`config.mk`:
```
export PLATFORM = ihp-sg13g2
export DESIGN_NAME = led_matrix_scan_ctrl_flat
export DESIGN_NICKNAME = d
export VERILOG_FILES = /design/src/rtl/led_matrix_pkg.sv /design/src/rtl/led_matrix_scan_ctrl_if.sv /design/src/rtl/led_frame_dbuf.sv /design/src/rtl/led_matrix_scan_ctrl.sv /design/src/flat_wrapper.sv
export SDC_FILE = /design/constraint.sdc
export NUM_CORES = 1
export LEC_CHECK = 0
export ABC_CLOCK_PERIOD_IN_PS = 2200
export BUFFER_PORTS_ARGS = -buffer_cell sg13g2_buf_4
export CAP_MARGIN = 10
export CORE_MARGIN = 20
export CORE_UTILIZATION = 53
export DETAILED_ROUTE_END_ITERATION = 8
export PLACE_DENSITY = 0.76
export SLEW_MARGIN = 15
export SYNTH_ARGS = -nofsm -noshare
export SYNTH_HDL_FRONTEND = slang
export SYNTH_HIERARCHICAL = 1
export SYNTH_SLANG_ARGS = --single-unit
```
`constraint.sdc`:
```
create_clock -name clk -period 2.2 [get_ports clk]
set_input_delay 0.11 -clock clk [delete_from_list [all_inputs] [get_ports clk]]
set_output_delay 0.11 -clock clk [all_outputs]
set_load 0.02 [all_outputs]
```
`src/rtl/led_matrix_pkg.sv`:
```
// Shared geometry, types and helpers for the 5x7 LED matrix scan logic.
package led_matrix_pkg;

  localparam int MATRIX_COLS = 5;
  localparam int MATRIX_ROWS = 7;
  localparam int FRAME_BITS  = MATRIX_COLS * MATRIX_ROWS;
  localparam int COL_SEL_W   = 3;

  typedef enum logic [1:0] {
    ST_IDLE  = 2'd0,
    ST_BLANK = 2'd1,
    ST_SHOW  = 2'd2
  } scan_state_e;

  typedef logic [FRAME_BITS-1:0]  frame_t;
  typedef logic [MATRIX_ROWS-1:0] row_t;
  typedef logic [MATRIX_COLS-1:0] col_en_t;
  typedef logic [COL_SEL_W-1:0]   col_sel_t;

  // Row-value multiplexer: frame bit index is col*7 + row.
  function automatic row_t row_mux(frame_t frame, col_sel_t sel);
    row_t result;
    case (sel)
      3'd0:    result = frame[0*MATRIX_ROWS +: MATRIX_ROWS];
      3'd1:    result = frame[1*MATRIX_ROWS +: MATRIX_ROWS];
      3'd2:    result = frame[2*MATRIX_ROWS +: MATRIX_ROWS];
      3'd3:    result = frame[3*MATRIX_ROWS +: MATRIX_ROWS];
      3'd4:    result = frame[4*MATRIX_ROWS +: MATRIX_ROWS];
      default: result = '0;
    endcase
    return result;
  endfunction

  function automatic col_en_t col_onehot(col_sel_t sel);
    col_en_t result;
    result = '0;
    if (sel < COL_SEL_W'(MATRIX_COLS)) begin
      result = col_en_t'(1) << sel;
    end
    return result;
  endfunction

endpackage

```
`src/rtl/led_matrix_scan_ctrl_if.sv`:
```
// Frame-update and matrix-drive signals between the status logic and the scan controller.
interface led_matrix_scan_ctrl_if;

  logic                         enable;
  led_matrix_pkg::frame_t       frame_in;
  logic                         frame_load;
  logic                         frame_pending;
  led_matrix_pkg::col_sel_t     col_sel;
  led_matrix_pkg::col_en_t      col_en;
  led_matrix_pkg::row_t         row_data;
  logic                         frame_start;

  // System side: supplies images and the enable, watches the matrix drive.
  modport master (
    output enable,
    output frame_in,
    output frame_load,
    input  frame_pending,
    input  col_sel,
    input  col_en,
    input  row_data,
    input  frame_start
  );

  // Scan controller side.
  modport slave (
    input  enable,
    input  frame_in,
    input  frame_load,
    output frame_pending,
    output col_sel,
    output col_en,
    output row_data,
    output frame_start
  );

endinterface

```
`src/rtl/led_frame_dbuf.sv`:
```
// Shadow/active image pair: loads land in the shadow, swap to active only at a frame boundary.
module led_frame_dbuf
  import led_matrix_pkg::*;
(
  input  logic   clk,
  input  logic   reset,
  input  logic   load_i,
  input  frame_t load_data_i,
  input  logic   swap_i,
  output frame_t active_o,
  output logic   pending_o
);

  frame_t shadow_q, shadow_d;
  frame_t active_q, active_d;
  logic   pending_q, pending_d;

  always_comb begin
    // NOTE: every signal driven here gets a default first, so no path holds a value and no latch is inferred.
    shadow_d  = shadow_q;
    active_d  = active_q;
    pending_d = pending_q;

    if (swap_i && pending_q) begin
      active_d  = shadow_q;
      pending_d = 1'b0;
    end

    // Evaluated after the swap so a load on the swap edge keeps the flag set.
    if (load_i) begin
      shadow_d  = load_data_i;
      pending_d = 1'b1;
    end
  end

  // NOTE: the image registers are reset too, so the matrix powers up dark instead of showing stale bits.
  always_ff @(posedge clk or posedge reset) begin
    if (reset) begin
      shadow_q  <= '0;
      active_q  <= '0;
      pending_q <= 1'b0;
    end else begin
      // NOTE: non-blocking assignments so every register samples the pre-edge values.
      shadow_q  <= shadow_d;
      active_q  <= active_d;
      pending_q <= pending_d;
    end
  end

  assign active_o  = active_q;
  assign pending_o = pending_q;

endmodule

```
`src/rtl/led_matrix_scan_ctrl.sv`:
```
// Column scan controller for the 5x7 matrix: blank/show sequencing with tear-free image updates.
module led_matrix_scan_ctrl
  import led_matrix_pkg::*;
#(
  parameter int SHOW_CYCLES  = 1000,
  parameter int BLANK_CYCLES = 16,
  parameter int NUM_COLS     = MATRIX_COLS
) (
  input logic clk,
  input logic reset,
  led_matrix_scan_ctrl_if.slave bus
);

  localparam int MAX_CYCLES = (SHOW_CYCLES > BLANK_CYCLES) ? SHOW_CYCLES : BLANK_CYCLES;
  localparam int CNT_W      = $clog2(MAX_CYCLES + 1);

  localparam logic [CNT_W-1:0] SHOW_LAST  = CNT_W'(SHOW_CYCLES - 1);
  localparam logic [CNT_W-1:0] BLANK_LAST = CNT_W'(BLANK_CYCLES - 1);
  localparam col_sel_t         LAST_COL   = COL_SEL_W'(NUM_COLS - 1);

  scan_state_e      state_q, state_d;
  col_sel_t         col_q, col_d;
  logic [CNT_W-1:0] cnt_q, cnt_d;
  col_en_t          col_en_q, col_en_d;
  row_t             row_q, row_d;
  logic             frame_start_q, frame_start_d;

  frame_t active;
  logic   pending;
  logic   swap;

  // Swap depends only on the scan position, so it still completes if enable drops on that cycle.
  assign swap = (state_q == ST_SHOW) && (col_q == LAST_COL) && (cnt_q == SHOW_LAST);

  led_frame_dbuf u_dbuf (
    .clk         (clk),
    .reset       (reset),
    .load_i      (bus.frame_load),
    .load_data_i (bus.frame_in),
    .swap_i      (swap),
    .active_o    (active),
    .pending_o   (pending)
  );

  always_comb begin
    state_d       = state_q;
    col_d         = col_q;
    cnt_d         = cnt_q;
    col_en_d      = '0;
    row_d         = '0;
    frame_start_d = 1'b0;

    if (!bus.enable) begin
      state_d = ST_IDLE;
      col_d   = '0;
      cnt_d   = '0;
    end else begin
      case (state_q)
        ST_IDLE: begin
          state_d = ST_BLANK;
          col_d   = '0;
          cnt_d   = '0;
        end
        ST_BLANK: begin
          if (cnt_q == BLANK_LAST) begin
            state_d = ST_SHOW;
            cnt_d   = '0;
          end else begin
            cnt_d = cnt_q + CNT_W'(1);
          end
        end
        ST_SHOW: begin
          if (cnt_q == SHOW_LAST) begin
            state_d = ST_BLANK;
            cnt_d   = '0;
            col_d   = (col_q == LAST_COL) ? '0 : col_q + COL_SEL_W'(1);
          end else begin
            cnt_d = cnt_q + CNT_W'(1);
          end
        end
        default: begin
          state_d = ST_IDLE;
          col_d   = '0;
          cnt_d   = '0;
        end
      endcase
    end

    // Drive values are decoded from the next state so they switch on the same edge as the FSM.
    if (state_d == ST_SHOW) begin
      col_en_d      = col_onehot(col_d);
      row_d         = row_mux(active, col_d);
      frame_start_d = (state_q != ST_SHOW) && (col_d == '0);
    end
  end

  always_ff @(posedge clk or posedge reset) begin
    if (reset) begin
      state_q       <= ST_IDLE;
      col_q         <= '0;
      cnt_q         <= '0;
      col_en_q      <= '0;
      row_q         <= '0;
      frame_start_q <= 1'b0;
    end else begin
      state_q       <= state_d;
      col_q         <= col_d;
      cnt_q         <= cnt_d;
      col_en_q      <= col_en_d;
      row_q         <= row_d;
      frame_start_q <= frame_start_d;
    end
  end

  assign bus.col_sel       = col_q;
  assign bus.col_en        = col_en_q;
  assign bus.row_data      = row_q;
  assign bus.frame_start   = frame_start_q;
  assign bus.frame_pending = pending;

endmodule

```
`src/flat_wrapper.sv`:
```
// flat-port wrapper written by rule: the top's interface ports become plain ports
module led_matrix_scan_ctrl_flat import led_matrix_pkg::*;
#(
  parameter int SHOW_CYCLES  = 1000,
  parameter int BLANK_CYCLES = 16,
  parameter int NUM_COLS     = MATRIX_COLS
)
  (clk, reset, bus_enable, bus_frame_in, bus_frame_load, bus_frame_pending, bus_col_sel, bus_col_en, bus_row_data, bus_frame_start);
  led_matrix_scan_ctrl_if bus_i ();
  input logic clk;
  input logic reset;
  input wire logic [$bits(bus_i.enable)-1:0] bus_enable;
  input wire logic [$bits(bus_i.frame_in)-1:0] bus_frame_in;
  input wire logic [$bits(bus_i.frame_load)-1:0] bus_frame_load;
  output wire logic [$bits(bus_i.frame_pending)-1:0] bus_frame_pending;
  output wire logic [$bits(bus_i.col_sel)-1:0] bus_col_sel;
  output wire logic [$bits(bus_i.col_en)-1:0] bus_col_en;
  output wire logic [$bits(bus_i.row_data)-1:0] bus_row_data;
  output wire logic [$bits(bus_i.frame_start)-1:0] bus_frame_start;
  assign bus_i.enable = bus_enable;
  assign bus_i.frame_in = bus_frame_in;
  assign bus_i.frame_load = bus_frame_load;
  assign bus_frame_pending = bus_i.frame_pending;
  assign bus_col_sel = bus_i.col_sel;
  assign bus_col_en = bus_i.col_en;
  assign bus_row_data = bus_i.row_data;
  assign bus_frame_start = bus_i.frame_start;
  led_matrix_scan_ctrl #(.SHOW_CYCLES(SHOW_CYCLES), .BLANK_CYCLES(BLANK_CYCLES), .NUM_COLS(NUM_COLS)) u_core (.clk(clk), .reset(reset), .bus(bus_i));
endmodule
```
# --- After elaboration in Yosys (flattened, before gate mapping) ---
# Index checks and enable logic that the tools add are counted.
classes:
  add_sub_neg: 2
  n_lt_le_gt_ge: 1
  n_mux: 19
  shifts: 1
  reduce_logical: 7
  eq_ne: 11
op_table:
  columns: ["op", "n"]
  rows:
  - ["7-bit one-hot mux with 5 select lines", 1]
  - ["10-bit two-way mux", 3]
  - ["10-bit one-hot mux with 2 select lines", 1]
  - ["10-bit by 1-bit adder with 10-bit output (second input constant)", 1]
  - ["10-bit equality test (second input constant)", 1]
  - ["10-bit by 4-bit equality test with 1-bit output (second input constant)", 1]
  - ["5-bit two-way mux", 2]
  - ["3-bit two-way mux", 3]
  - ["7-bit two-way mux", 1]
  - ["3-bit by 2-bit equality test with 1-bit output (second input constant)", 2]
  - ["3-bit equality test (second input constant)", 2]
  - ["2-bit two-way mux", 3]
  - ["2-bit one-hot mux with 3 select lines", 1]
  - ["3-bit one-hot mux with 2 select lines", 1]
  - ["1-bit by 3-bit << shifter with 5-bit output (first input constant)", 1]
  - ["2-bit equality test (second input constant)", 2]
  - ["1-bit logical AND", 4]
  - ["3-bit by 1-bit adder with 3-bit output (second input constant)", 1]
  - ["3-bit by 1-bit equality test with 1-bit output (second input constant)", 1]
  - ["3-bit logical NOT", 1]
  - ["3-bit < comparator (second input constant)", 1]
  - ["1-bit two-way mux", 3]
  - ["2-bit by 1-bit equality test with 1-bit output (second input constant)", 1]
  - ["2-bit logical NOT", 1]
  - ["other kinds (2)", 2]
word_totals:
  regBits: 99
  in_bits: 39
  wordCells: 50

# --- Logic depth before layout (Yosys ltp) ---
# Gate-level depths: netlist of the first run.
depth:
  ltp_word: 8
  depth_mapped: 8
  mapped_depth_nobuf: 7

# --- Cells and area by module ---
# Netlist of the first run, hierarchy kept.
by_module_without_submodules:
  columns: ["module", "seq_area_each_um2", "instances", "area_each_um2", "cells_each"]
  rows:
  - ["led_frame_dbuf", 3478.2, 1, 5045.8, 153]
  - ["led_matrix_scan_ctrl", 1371.7, 1, 2754.0, 155]

# --- Least setup slack after synthesis of the first run ---
# OpenSTA, ideal clock, no wires.
synth_path:
  kind: "reg2reg"
  from: "register u_core.cnt_q[6]"
  to: "register u_core.row_q[5] (netlist: u_core/bus.row_data[5])"
  t_required_ns: 2.074
  setup_ns: 0.126
  stages_incl_launch_ff: 9
  arrival_ns: 1.377
  setup_slack_ns: 0.697
  synth_period_minus_slack_ns: 1.503
  path_cell_list: "dfrbpq_1 -> nand3_1 -> nor4_2 -> nor2_1 -> o21ai_1 -> buf_2 -> mux2_1 -> a22oi_1 -> a21oi_1"
synth_via:
  elab_chain_len: 7
  word_cells_on_any_way: 17
  cone_classes: "eq/ne (7); mux (9); reduce/logical (1)"
synth_rtl:
  columns: ["element", "line", "text"]
  rows:
  - ["start, declared", "led_matrix_scan_ctrl.sv:23", "logic [CNT_W-1:0] cnt_q, cnt_d;"]
  - ["start signal, assigned", "led_matrix_scan_ctrl.sv:108", "cnt_q <= cnt_d;"]
  - ["10-bit equality test", "led_matrix_scan_ctrl.sv:73", "if (cnt_q == SHOW_LAST) begin"]
  - ["3-bit two-way mux", "led_matrix_scan_ctrl.sv:73", null]
  - ["3-bit one-hot mux with 2 select lines", "led_matrix_scan_ctrl.sv:58", "case (state_q)"]
  - ["3-bit two-way mux", "led_matrix_scan_ctrl.sv:53", "if (!bus.enable) begin"]
  - ["3-bit equality test (tied with other cells)", "led_matrix_pkg.sv:23", "case (sel)"]
  - ["7-bit one-hot mux with 5 select lines", "led_matrix_pkg.sv:23", null]
  - ["7-bit two-way mux *", "led_matrix_scan_ctrl.sv:90", "if (state_d == ST_SHOW) begin"]
  - ["net u_core.row_d[5]", "led_matrix_scan_ctrl.sv:25", "row_t row_q, row_d;"]
  - ["end signal, assigned", "led_matrix_scan_ctrl.sv:110", "row_q <= row_d;"]
  - ["end, declared", "led_matrix_scan_ctrl.sv:25", null]
# Mark *: on every way through the listed nets, which the timed path passes. The rest lies on a longest branch.
# A chain may end at the register's enable or synchronous reset.

# --- Final worst setup path of the first run ---
# Same ends and word-level chain as after synthesis.

==> key figures, run 1 <==
Outcome
  • Status: complete, but fails checks
  • Failing checks: fanout limit

Synth
  • Synth Area per Inst: 25.3 um^2
  • Top-area cell type share of the netlist area: 0.622
  • Number of distinct library cells after synthesis: 35
  • Area leader, netlist: dfrbpq_1
  • Largest family of logic cells by synthesized area: multiplexers
  • Post-synthesis simple-gate area fraction: 0.0882
  • Main area contributors after synthesis: dfrbpq_1 (62%), mux2_1 (18%), nand2b_1 (1.9%), buf_16 (1.7%), a21oi_1 (1.5%)
  • Yosys warns: 5
  • XOR/XNOR share of the synthesized area: 0.0130
  • Post-synthesis mux area share: 0.197
  • Compound-cell area share of the yosys netlist: 0.0409
  • Post-synthesis cell area: 7800 um^2
  • Post-synthesis sequential area ratio: 0.622
  • Mapped Nets: 347
  • Seq cells post-synth: 99
  • Syn Inst Count: 308

Worst setup path
  • Arr. time, crit path: 1.98 ns
  • Startpoint types: flip-flop
  • Flop2flop setup slack: 0.43 ns
  • Crit Path Max Fanout: 8
  • Reg2reg path depth: 7
  • R2R Path Start: u_core/cnt_q[6]
  • Kind of critical path: reg -> reg
  • Crit end category: flip-flop
  • CP required: 2.41 ns
  • Reg2reg end: u_core/bus.row_data[5]

Layout
  • Design Area, Final: 9710 um^2
  • Fillers: 608
  • Commonest non-fill, non-tap cells in the layout: dfrbpq_1 (99), mux2_1 (79), buf_4 (56)
  • Share of layout cells above drive strength 1: 0.195
  • # diodes: 0
  • Multi-input gate area: 2640 um^2
  • Commonest non-fill, non-tap cell in the layout: dfrbpq_1
  • Final Util: 0.685
  • Layout Area Growth over Synthesis: 24.4%
  • Nets@finish: 484
  • Reg area: 4850 um^2

Timing
  • Final Max Slew Viols: 0
  • WHS: 0.125 ns
  • Worst relative slew slack: 0.780
  • Clock skew: 0.00667 ns
  • Setup TNS: 0 ns
  • Tmin final: 1.77 ns
  • RSZ-0062 raised after global routing: no
  • Setup-failing EPs final: 0
  • Least-Margin Pin Slew: 0.551 ns
  • PnR worst setup slack: 0.428 ns
  • Final hold violations: 0
  • FMAX: 0.564 GHz
  • Crit share post-route: 0.805
  • Max-fanout violation count: 1

Drt
  • DR pass1 iterations: 4
  • Wire per inst: 27.1 um
  • DRT antenna net count: 0
  • WL final: 12300 um
  • DR DRC count: 0
  • DRT iter0 DRCs: 111
  • Post-DR vias/cell: 5.88
  • Vias: 2680

Placement
  • Dpl ws: 0.478 ns
  • HPWL after DPL: 9100 um
  • DP Area: 8560 um^2
  • Routability cong.: 0.502
  • Port bufs: 55

Run
  • Maxcap violations: 0

Floorplan
  • Die height: 161 um
  • Site Rows: 31
  • # IOs: 56
  • Tap Cells: 0
  • Starting density of the core: 0.550
  • Core area: 14200 um^2
  • Die width: 161 um
  • Die ar.: 26000 um^2

Global route
  • Initial antenna violation count: 0
  • Total grt overflow: 0
  • Vias in the first global route: 2879
  • First-pass GRT wire length: 19500 um
  • Largest net degree at the start of global routing: 17
  • GRT Resource Usage Total: 0.0674

Clock network
  • Root buf cell: buf_4
  • CTS tree: done
  • CTS Buf Count: 17
  • Clk slew on worst S/H paths: 0.04 ns
  • Clock sink count: 99
  • Clk Latency, worst-skew pair: 0.34 ns
  • H-tree depth: 4
  • Clock buffer depth: 2
  • Post_cts resized: 0

Power and ir drop
  • Pwr dens: 380 nW/um^2
  • Pleak: 361 nW
  • Worst VDD drop: 3.78 mV

Worst hold path
  • Hold crit path type: in -> async
-- area by class of cell --
cell class | count | area share
Sequential cell | 99 | 0.500
Multi-Input combinational cell | 192 | 0.272
Timing Repair Buffer | 128 | 0.177
Clock buffer | 17 | 0.0404
Clock inverter | 13 | 0.00729
Inverter | 7 | 0.00393
-- report_power, final --
group          switching, mW  internal [mW]  total [mW]
combinational         0.0581          0.122       0.180
clock                  0.427          0.566       0.994
sequential            0.0252           2.49        2.51
-- kinds of logic (layout without fill, tap and decap cells) --
kind of cell           after synthesis  count (layout)
multiplexers                        84              84
flip-flops                          99              99
AO/OA/AOI/OAI                       31              31
AND/OR/NAND/NOR                     70              70
XOR/XNOR                             7               7
buffers and inverters               17             165
-- timing repair --
action                     CTS  global route
hold buffers                42             0
hold endpoints to repair    38             0
setup endpoints to repair    0             0
setup buffers                0             0
-- metrics by stage --
step	total power, mW	cells
6_report	3.68	456
5_1_grt	3.78	456
4_1_cts	3.71	456
3_5_place_dp	2.66	384
3_3_place_gp	2.66	384
2_1_floorplan	2.61	308
-- metal layers --
layer / track usage / routed length, um / vias up
Metal1: - / - / 1462
Metal2: 0.186 / 7130 / 1175
Metal3: 0.0946 / 4910 / 43
Metal4: 0 / 299 / 0
Metal5: 0 / 0 / -
-- state kept, by name, indices dropped and copies added (netlist names) --
signal                   flops
u_core/bus.row_data          7
u_core/bus.col_en            5
u_core/u_dbuf/shadow_q      35
u_core/cnt_q                10
u_core/bus.frame_start       1
u_core/u_dbuf/pending_o      1
u_core/state_q               2
u_core/bus.col_sel           3
u_core/u_dbuf/active_o      35
-- Yosys cell counts --
cell type / n
nand2b_1: 16
nor4_1: 3
nor2_2: 2
buf_1: 1
a21o_1: 4
buf_16: 3
mux2_1: 79
or4_2: 1
inv_1: 7
a22oi_1: 7
a21oi_2: 1
xnor2_1: 2
nand4_1: 2
nand2_2: 1
a21oi_1: 13
nand2b_2: 1
mux2_2: 5
nor2_1: 16
nor4_2: 2
and2_1: 2
dfrbpq_1: 99
nor3_1: 2
nand2_1: 4
nand3b_1: 2
nand3_1: 6
buf_8: 5
buf_2: 1
or3_1: 1
nor2b_2: 1
a221oi_1: 1
o21ai_1: 5
nor2b_1: 3
and4_1: 4
or2_1: 1
xor2_1: 5
-- worst max-delay path by stage --
stage                                      to  depth (start not counted)             from  slack (ns)
floorplan           u_core/u_dbuf/active_o[0]                          1            reset        0.64
global placement       u_core/bus.row_data[5]                          7  u_core/cnt_q[6]        0.52
detailed placement     u_core/bus.row_data[5]                          7  u_core/cnt_q[6]        0.48
CTS                    u_core/bus.row_data[5]                          7  u_core/cnt_q[6]        0.46
global route           u_core/bus.row_data[1]                          7  u_core/cnt_q[6]        0.30
finish                 u_core/bus.row_data[5]                          7  u_core/cnt_q[6]        0.43
-- worst max-delay path, stage by stage (launching register included) --
cell and delay [ns]:
dfrbpq_1 0.23, nand3_1 0.20, nor4_2 0.21, nor2_1 0.12
o21ai_1 0.46, mux2_1 0.27, a22oi_1 0.09, a21oi_1 0.07
Note: power is estimated with default switching activity, not from simulation.
==> run 2: changes to the inputs <==
Settings changed: ABC_CLOCK_PERIOD_IN_PS 2200 to 1700.
Clock period 2.2 ns to 1.7 ns, I/O delays scaled along.
==> run 2 against run 1 <==
The flow still finishes with violations (fanout limit). Flip-flop and latch count is the same. Sequential power grew 29%. Worst setup slack lost 0.38 ns. Sequential share of layout area shrank 0.54 points. Highest routed layer unchanged.
==> key figures, run 2 (same netlist as run 1, synthesis figures left out) <==
Layout
  • Reg area: 4860 um^2 (+0.11%)
  • Nets@finish: 496 (+2.5%)
  • Multi-input gate area: 2650 um^2 (+0.21%)
  • Fillers: 583 (-4.1%)
  • Share of layout cells above drive strength 1: 0.216 (+0.0206)
  • Commonest non-fill, non-tap cell in the layout: dfrbpq_1
  • Final Util: 0.693 (+0.00819)
  • Commonest non-fill, non-tap cells in the layout: dfrbpq_1 (96), mux2_1 (79), buf_4 (58)
  • # diodes: 0 (unchanged)
  • Layout Area Growth over Synthesis: 25.9%

Placement
  • HPWL after DPL: 9260 um (+1.8%)
  • Port bufs: 55 (unchanged)
  • Routability cong.: 0.504 (+0.42%)

Floorplan
  • Die height: 161 um (unchanged)
  • Die ar.: 26000 um^2 (unchanged)
  • Tap Cells: 0 (unchanged)
  • Starting density of the core: 0.550 (unchanged)
  • Die width: 161 um (unchanged)
  • # IOs: 56 (unchanged)
  • Core area: 14200 um^2 (unchanged)
  • Site Rows: 31 (unchanged)

Global route
  • Vias in the first global route: 2928 (+1.7%)
  • Largest net degree at the start of global routing: 17 (unchanged)
  • First-pass GRT wire length: 19500 um (+0.29%)
  • Initial antenna violation count: 0 (unchanged)
  • Total grt overflow: 0 (unchanged)
  • GRT Resource Usage Total: 0.0669 (-0.000495)

Timing
  • Max-fanout violation count: 1 (unchanged)
  • Worst relative slew slack: 0.877 (+0.0966)
  • Least-Margin Pin Slew: 0.308 ns (-0.242 ns)
  • Setup-failing EPs final: 0 (unchanged)
  • Final hold violations: 0 (unchanged)
  • Tmin final: 1.65 ns (-0.125 ns)
  • Clock skew: 0.00556 ns (-0.00110 ns)
  • Final Max Slew Viols: 0 (unchanged)
  • Setup TNS: 0 ns (unchanged)
  • FMAX: 0.607 GHz (+7.6%)
  • Crit share post-route: 0.969 (+0.163)

Worst setup path
  • Kind of critical path: reg -> reg
  • CP required: 1.90 ns (-0.51 ns)
  • Arr. time, crit path: 1.85 ns (-0.13 ns)
  • Startpoint types: flip-flop
  • Crit Path Max Fanout: 8 (unchanged)
  • Crit end category: flip-flop

Clock network
  • Clk slew on worst S/H paths: 0.04 ns (about the same)
  • CTS tree: done
  • Clock sink count: 99 (unchanged)
  • CTS Buf Count: 17 (unchanged)
  • Root buf cell: buf_4
  • Clock buffer depth: 2 (unchanged)
  • H-tree depth: 4 (unchanged)
  • Clk Latency, worst-skew pair: 0.34 ns (about the same)

Worst hold path
  • Hold crit path type: in -> async

Outcome
  • Status: complete, but fails checks
  • Failing checks: fanout limit

Power and ir drop
  • Internal power: 4.10 mW (+29%)
  • Flop pwr share: 0.681 (about the same)
  • Net Sw Frac: 0.141 (+0.00236)
  • Psw: 0.672 mW (+32%)
  • Gate power share: 0.046 (-0.003)
  • Worst VDD drop: 4.57 mV (+21%)
  • Pleak: 360 nW (-0.31%)
  • Pwr dens: 486 nW/um^2 (+28%)
  • Clock power share: 0.273 (+0.003)

Drt
  • Post-DR vias/cell: 5.91 (+0.64%)
  • DRT iter0 DRCs: 168 (+51%)
  • Wire per inst: 26.9 um (-0.62%)
  • Vias: 2768 (+3.3%)
  • DRT antenna net count: 0 (unchanged)
  • DR pass1 iterations: 4 (unchanged)
  • DR DRC count: 0 (unchanged)
  • WL final: 12600 um (+2.0%)

Run
  • Maxcap violations: 0 (unchanged)
run 2: path summary, 6_finish.rpt:
| check | startpoint | end | slack, ns | depth (start not counted) |
|---|---|---|---|---|
| worst max-delay path | u_core/cnt_q[1] | u_core/bus.row_data[5] | 0.05 | 8 |
| min in group clk | bus_frame_load | u_core/u_dbuf/shadow_q[34] | 0.12 | 3 |
| worst min register to register | u_core/cnt_q[0] | u_core/cnt_q[0] | 0.29 | 1 |
| max in group asynchronous | reset | u_core/u_dbuf/shadow_q[23] | 1.12 | 4 |
| worst min-delay path | reset | u_core/u_dbuf/pending_o | 0.06 | 2 |
| worst max register to register | u_core/cnt_q[1] | u_core/bus.row_data[5] | 0.05 | 8 |
run 2: layout make-up:
class                           count  area share
Timing Repair Buffer              140       0.185
Multi-Input combinational cell    192       0.269
Sequential cell                    99       0.494
Inverter                            7     0.00388
Clock inverter                     13     0.00720
Clock buffer                       17      0.0399
run 2: per-stage QoR:
stage | power (mW) | area, um^2 | hold slack [ns] | instances | worst slack [ns]
global route | 4.90 | 9820 | 0.0417 | 468 | -0.0175
floorplan | 3.37 | 7800 | 0.202 | 308 | 0.169
finish | 4.77 | 9820 | 0.0630 | 468 | 0.0529
global placement | 3.44 | 8640 | 0.281 | 389 | 0.0995
detailed placement | 3.45 | 8640 | 0.280 | 389 | -0.0412
CTS | 4.80 | 9740 | 0.0523 | 459 | 0.0306
run 2: repair_timing:
item                                    4_1_cts  5_1_grt
endpoints found under the hold margin        39        0
endpoints found under the setup margin        8       12
resized for setup                             0        6
hold buffers                                 38        0
setup buffers                                 2        9
pin swaps                                     1        6
cloned                                        0        0
run 2: power groups by stage:
stage | Clock, mW | Combinational [mW] | Sequential [mW]
after floorplan | 0 | 0.0993 | 3.27
after global routing | 1.41 | 0.238 | 3.25
after detailed placement | 0 | 0.163 | 3.28
after CTS | 1.33 | 0.220 | 3.25
after global placement | 0 | 0.160 | 3.28
final | 1.30 | 0.222 | 3.25
run 2: routing by layer:
metal	up-vias	part of all wire	routed length [um]	GRT usage
Metal1	1486	-	-	-
Metal2	1254	0.57	7200	0.174
Metal3	28	0.42	5270	0.102
Metal4	0	0.0088	111	0.000877
Metal5	-	0	0	0
run 2: critical path: stages, from the launching register on:
cell	delay [ns]
dfrbpq_2	0.20
nand3_1	0.16
nor4_2	0.24
buf_2	0.14
a21oi_2	0.06
nor4_2	0.22
nor2b_2	0.26
a22oi_1	0.12
a21oi_1	0.10
==> run 3: changes to the inputs <==
Settings changed: ABC_AREA from default to 1.
==> run 3 against run 2 <==
The run still ends with fanout limit unresolved. Area after synthesis increased by 7.4%. Final cell count increased by 42%. Die area increased by 5.6%. Clock skew decreased by 0.0024 ns. Routed wire length increased by 12%. Maximum frequency increased by 8.1%. Critical path type unchanged. Critical endpoint is now u_core/bus.row_data[3].
==> key figures, run 3 <==
Outcome
  • Status: complete, but fails checks
  • Failing checks: fanout limit

Drt
  • DRT iter0 DRCs: 231 (+38%)
  • WL final: 14100 um (+12%)
  • Wire per inst: 21.2 um (-21%)
  • Vias: 3702 (+34%)
  • DR pass1 iterations: 4 (unchanged)
  • DRT antenna net count: 0 (unchanged)
  • DR DRC count: 0 (unchanged)
  • Post-DR vias/cell: 5.56 (-6.0%)

Clock network
  • H-tree depth: 4 (unchanged)
  • Clk Latency, worst-skew pair: 0.34 ns (about the same)
  • Root buf cell: buf_4
  • Clock sink count: 99 (unchanged)
  • CTS Buf Count: 17 (unchanged)
  • Clock buffer depth: 2 (unchanged)
  • Clk slew on worst S/H paths: 0.04 ns (about the same)
  • CTS tree: done

Placement
  • HPWL after DPL: 10600 um (+15%)
  • Port bufs: 55 (unchanged)
  • Routability cong.: 0.520 (+3.2%)

Worst setup path
  • Crit Path Max Fanout: 7 (-1)
  • Flop2flop setup slack: 0.18 ns (+0.12 ns)
  • Crit path cell chain: nand2_1 > nor3_2 > nand3_1 > buf_4 > nor2_1 > nand2_1 > nand2_2 > nand2_1 > nor2_2 > nand2_1 > o21ai_1 > nor2_1 > nor2_1
  • Reg2reg end: u_core/bus.row_data[3]
  • R2R Path Start: u_core/cnt_q[5]
  • Slowest CP cell: dfrbpq_1
  • Crit end category: flip-flop
  • CP max stage delay: 0.22 ns (-0.04 ns)
  • CP required: 1.91 ns (about the same)
  • Arr. time, crit path: 1.74 ns (-0.11 ns)
  • Kind of critical path: reg -> reg
  • Startpoint types: flip-flop
  • Most used cell, CP: nand2_1
  • Reg2reg path depth: 13 (+5)

Global route
  • Metal4 GRT Util: 0 (-0.000877)
  • Total grt overflow: 0 (unchanged)
  • Metal3 usage: 0.113 (+0.0117)
  • Metal2 Use GR: 0.185 (+0.0112)
  • GRT Resource Usage Total: 0.0725 (+0.00561)
  • First-pass GRT wire length: 23500 um (+20%)
  • GRT busiest layer: Metal2
  • Vias in the first global route: 3932 (+34%)
  • Largest net degree at the start of global routing: 17 (unchanged)
  • Initial antenna violation count: 0 (unchanged)

Timing
  • Clock skew: 0.00320 ns (-0.00236 ns)
  • Least-Margin Pin Slew: 0.230 ns (-0.0779 ns)
  • Final Max Slew Viols: 0 (unchanged)
  • Tmin final: 1.52 ns (-0.123 ns)
  • WHS: 0.0475 ns (-0.0155 ns)
  • Max-fanout violation count: 1 (unchanged)
  • FMAX: 0.656 GHz (+8.1%)
  • Final hold violations: 0 (unchanged)
  • Setup-failing EPs final: 0 (unchanged)
  • Setup TNS: 0 ns (unchanged)
  • Worst relative slew slack: 0.908 (+0.0310)
  • Crit share post-route: 0.896 (-0.0726)
  • RSZ-0062 raised after global routing: no

Synth
  • Post-synthesis cell area: 8380 um^2 (+7.4%)
  • Number of distinct library cells after synthesis: 22 (-37%)
  • Most frequent cell after synthesis: dfrbpq_1
  • Top-area cell type share of the netlist area: 0.579 (-0.0431)
  • Yosys warns: 5 (unchanged)
  • Area leader, netlist: dfrbpq_1
  • Ys flop type: dfrbpq_1
  • Main area contributors after synthesis: dfrbpq_1 (58%), nand2_2 (8.6%), nand2_1 (6.7%), nand3_1 (6.6%), o21ai_1 (4.4%)
  • Mapped Nets: 548 (+58%)
  • Post-synth top cells: dfrbpq_1 (99), nand2_1 (77), nand2_2 (66)
  • Synth Area per Inst: 16.5 um^2 (-35%)
  • Syn Inst Count: 509 (+65%)
  • Seq cells post-synth: 99 (unchanged)
  • Post-synthesis sequential area ratio: 0.579 (-0.0431)

Floorplan
  • # IOs: 56 (unchanged)
  • Core area: 15200 um^2 (+6.9%)
  • Die height: 166 um (+2.7%)
  • Starting density of the core: 0.553 (+0.00273)
  • Site Rows: 32 (+3.2%)
  • Tap Cells: 0 (unchanged)
  • Die width: 166 um (+2.7%)
  • Die ar.: 27500 um^2 (+5.6%)

Layout
  • Nets@finish: 694 (+40%)
  • Commonest non-fill, non-tap cell in the layout: dfrbpq_1
  • Share of layout cells above drive strength 1: 0.239 (+0.0229)
  • Commonest non-fill, non-tap cells in the layout: dfrbpq_1 (99), nand2_1 (77), inv_1 (74)
  • # diodes: 0 (unchanged)
  • Fillers: 689 (+18%)
  • Layout Area Growth over Synthesis: 24.6%

Worst hold path
  • Hold depth: 4
  • Hold Crit Endpoint: u_core/u_dbuf/shadow_q[27]
  • HP Start: bus_frame_load
  • Hold crit path type: in -> reg

Power and ir drop
  • Net Sw Frac: 0.145 (+0.00409)
  • Gate power share: 0.045 (about the same)
  • Pleak: 374 nW (+3.9%)
  • Clock power share: 0.274 (about the same)
  • Pwr dens: 456 nW/um^2 (-6.1%)
  • Internal power: 4.07 mW (-0.75%)
  • Worst VDD drop: 21.1 mV (+360%)
  • Flop pwr share: 0.681 (about the same)
  • Psw: 0.690 mW (+2.6%)

Run
  • Maxcap violations: 0 (unchanged)
## run 3: cell types whose count changed in the layout (fill, tap and decap cells not counted), sizes merged, moves of 15 or more
cell and change:
nand2 +138, mux2 -84, inv +57, nand3 +55
o21ai +36, nor2 +19, nand2b -15
## run 3: worst max path at each step
stage	slack [ns]	from	cells past startpoint	endpoint
2_1_floorplan	0.17	reset	1	u_core/u_dbuf/active_o[0]
3_3_place_gp	0.15	u_core/cnt_q[0]	12	u_core/bus.row_data[0]
3_5_place_dp	0.1	u_core/cnt_q[0]	12	u_core/bus.row_data[3]
4_1_cts	0.08	u_core/cnt_q[0]	12	u_core/bus.row_data[3]
5_1_grt	0.01	u_core/cnt_q[5]	13	u_core/bus.row_data[2]
6_report	0.18	u_core/cnt_q[5]	13	u_core/bus.row_data[3]
## run 3: layout make-up
cell class              count  area, um^2  share of cell area
clock buffers              17         392              0.0375
clock inverters            13        70.8             0.00678
inverters                  64         354              0.0339
multi-input cells         324        2920               0.280
flip-flops and latches     99        4850               0.465
repair buffers            149        1850               0.178
## run 3: cell families after synthesis
kind of cell,Yosys count,synth area share
AND/OR/NAND/NOR,275,0.292
buffers and inverters,86,0.0740
XOR/XNOR,1,0.00173
AO/OA/AOI/OAI,48,0.0530
flip-flops,99,0.579
## run 3: through the flow
stage | instances | setup slack [ns] | power (mW) | area [um^2] | util
final | 666 | 0.176 | 4.76 | 10400 | 0.689
after global placement | 594 | 0.149 | 3.43 | 9320 | 0.615
after detailed placement | 594 | 0.0952 | 3.44 | 9320 | 0.615
after CTS | 660 | 0.0825 | 4.79 | 10400 | 0.684
after global routing | 666 | 0.00974 | 4.90 | 10400 | 0.689
after floorplan | 509 | 0.169 | 3.35 | 8380 | -
## run 3: power groups by stage
stage	logic, mW	clock network (mW)	registers (mW)
after floorplan	0.0839	0	3.27
after global placement	0.157	0	3.27
after detailed placement	0.162	0	3.27
after CTS	0.215	1.33	3.24
after global routing	0.240	1.41	3.24
final	0.216	1.30	3.24
## run 3: layer usage
| metal | routed length (um) | part of all wire |
|---|---|---|
| Metal3 | 6210 | 0.44 |
| Metal2 | 7670 | 0.54 |
| Metal5 | 0 | 0 |
| Metal4 | 267 | 0.019 |
## run 3: worst max-delay path: cells and delay by family (launching register included)
family,cells,cell delay [ns]
AOI/OAI and AO/OA,1,0.06
buffers and inverters,1,0.10
DFF,1,0.22
and+or+nand+nor,11,1.02
## run 3: what timing repair did
item	in CTS	in global routing
hold buffers	36	0
endpoints found under the setup margin	0	7
resized for setup	0	2
setup buffers	0	6
hold endpoints to repair	42	0
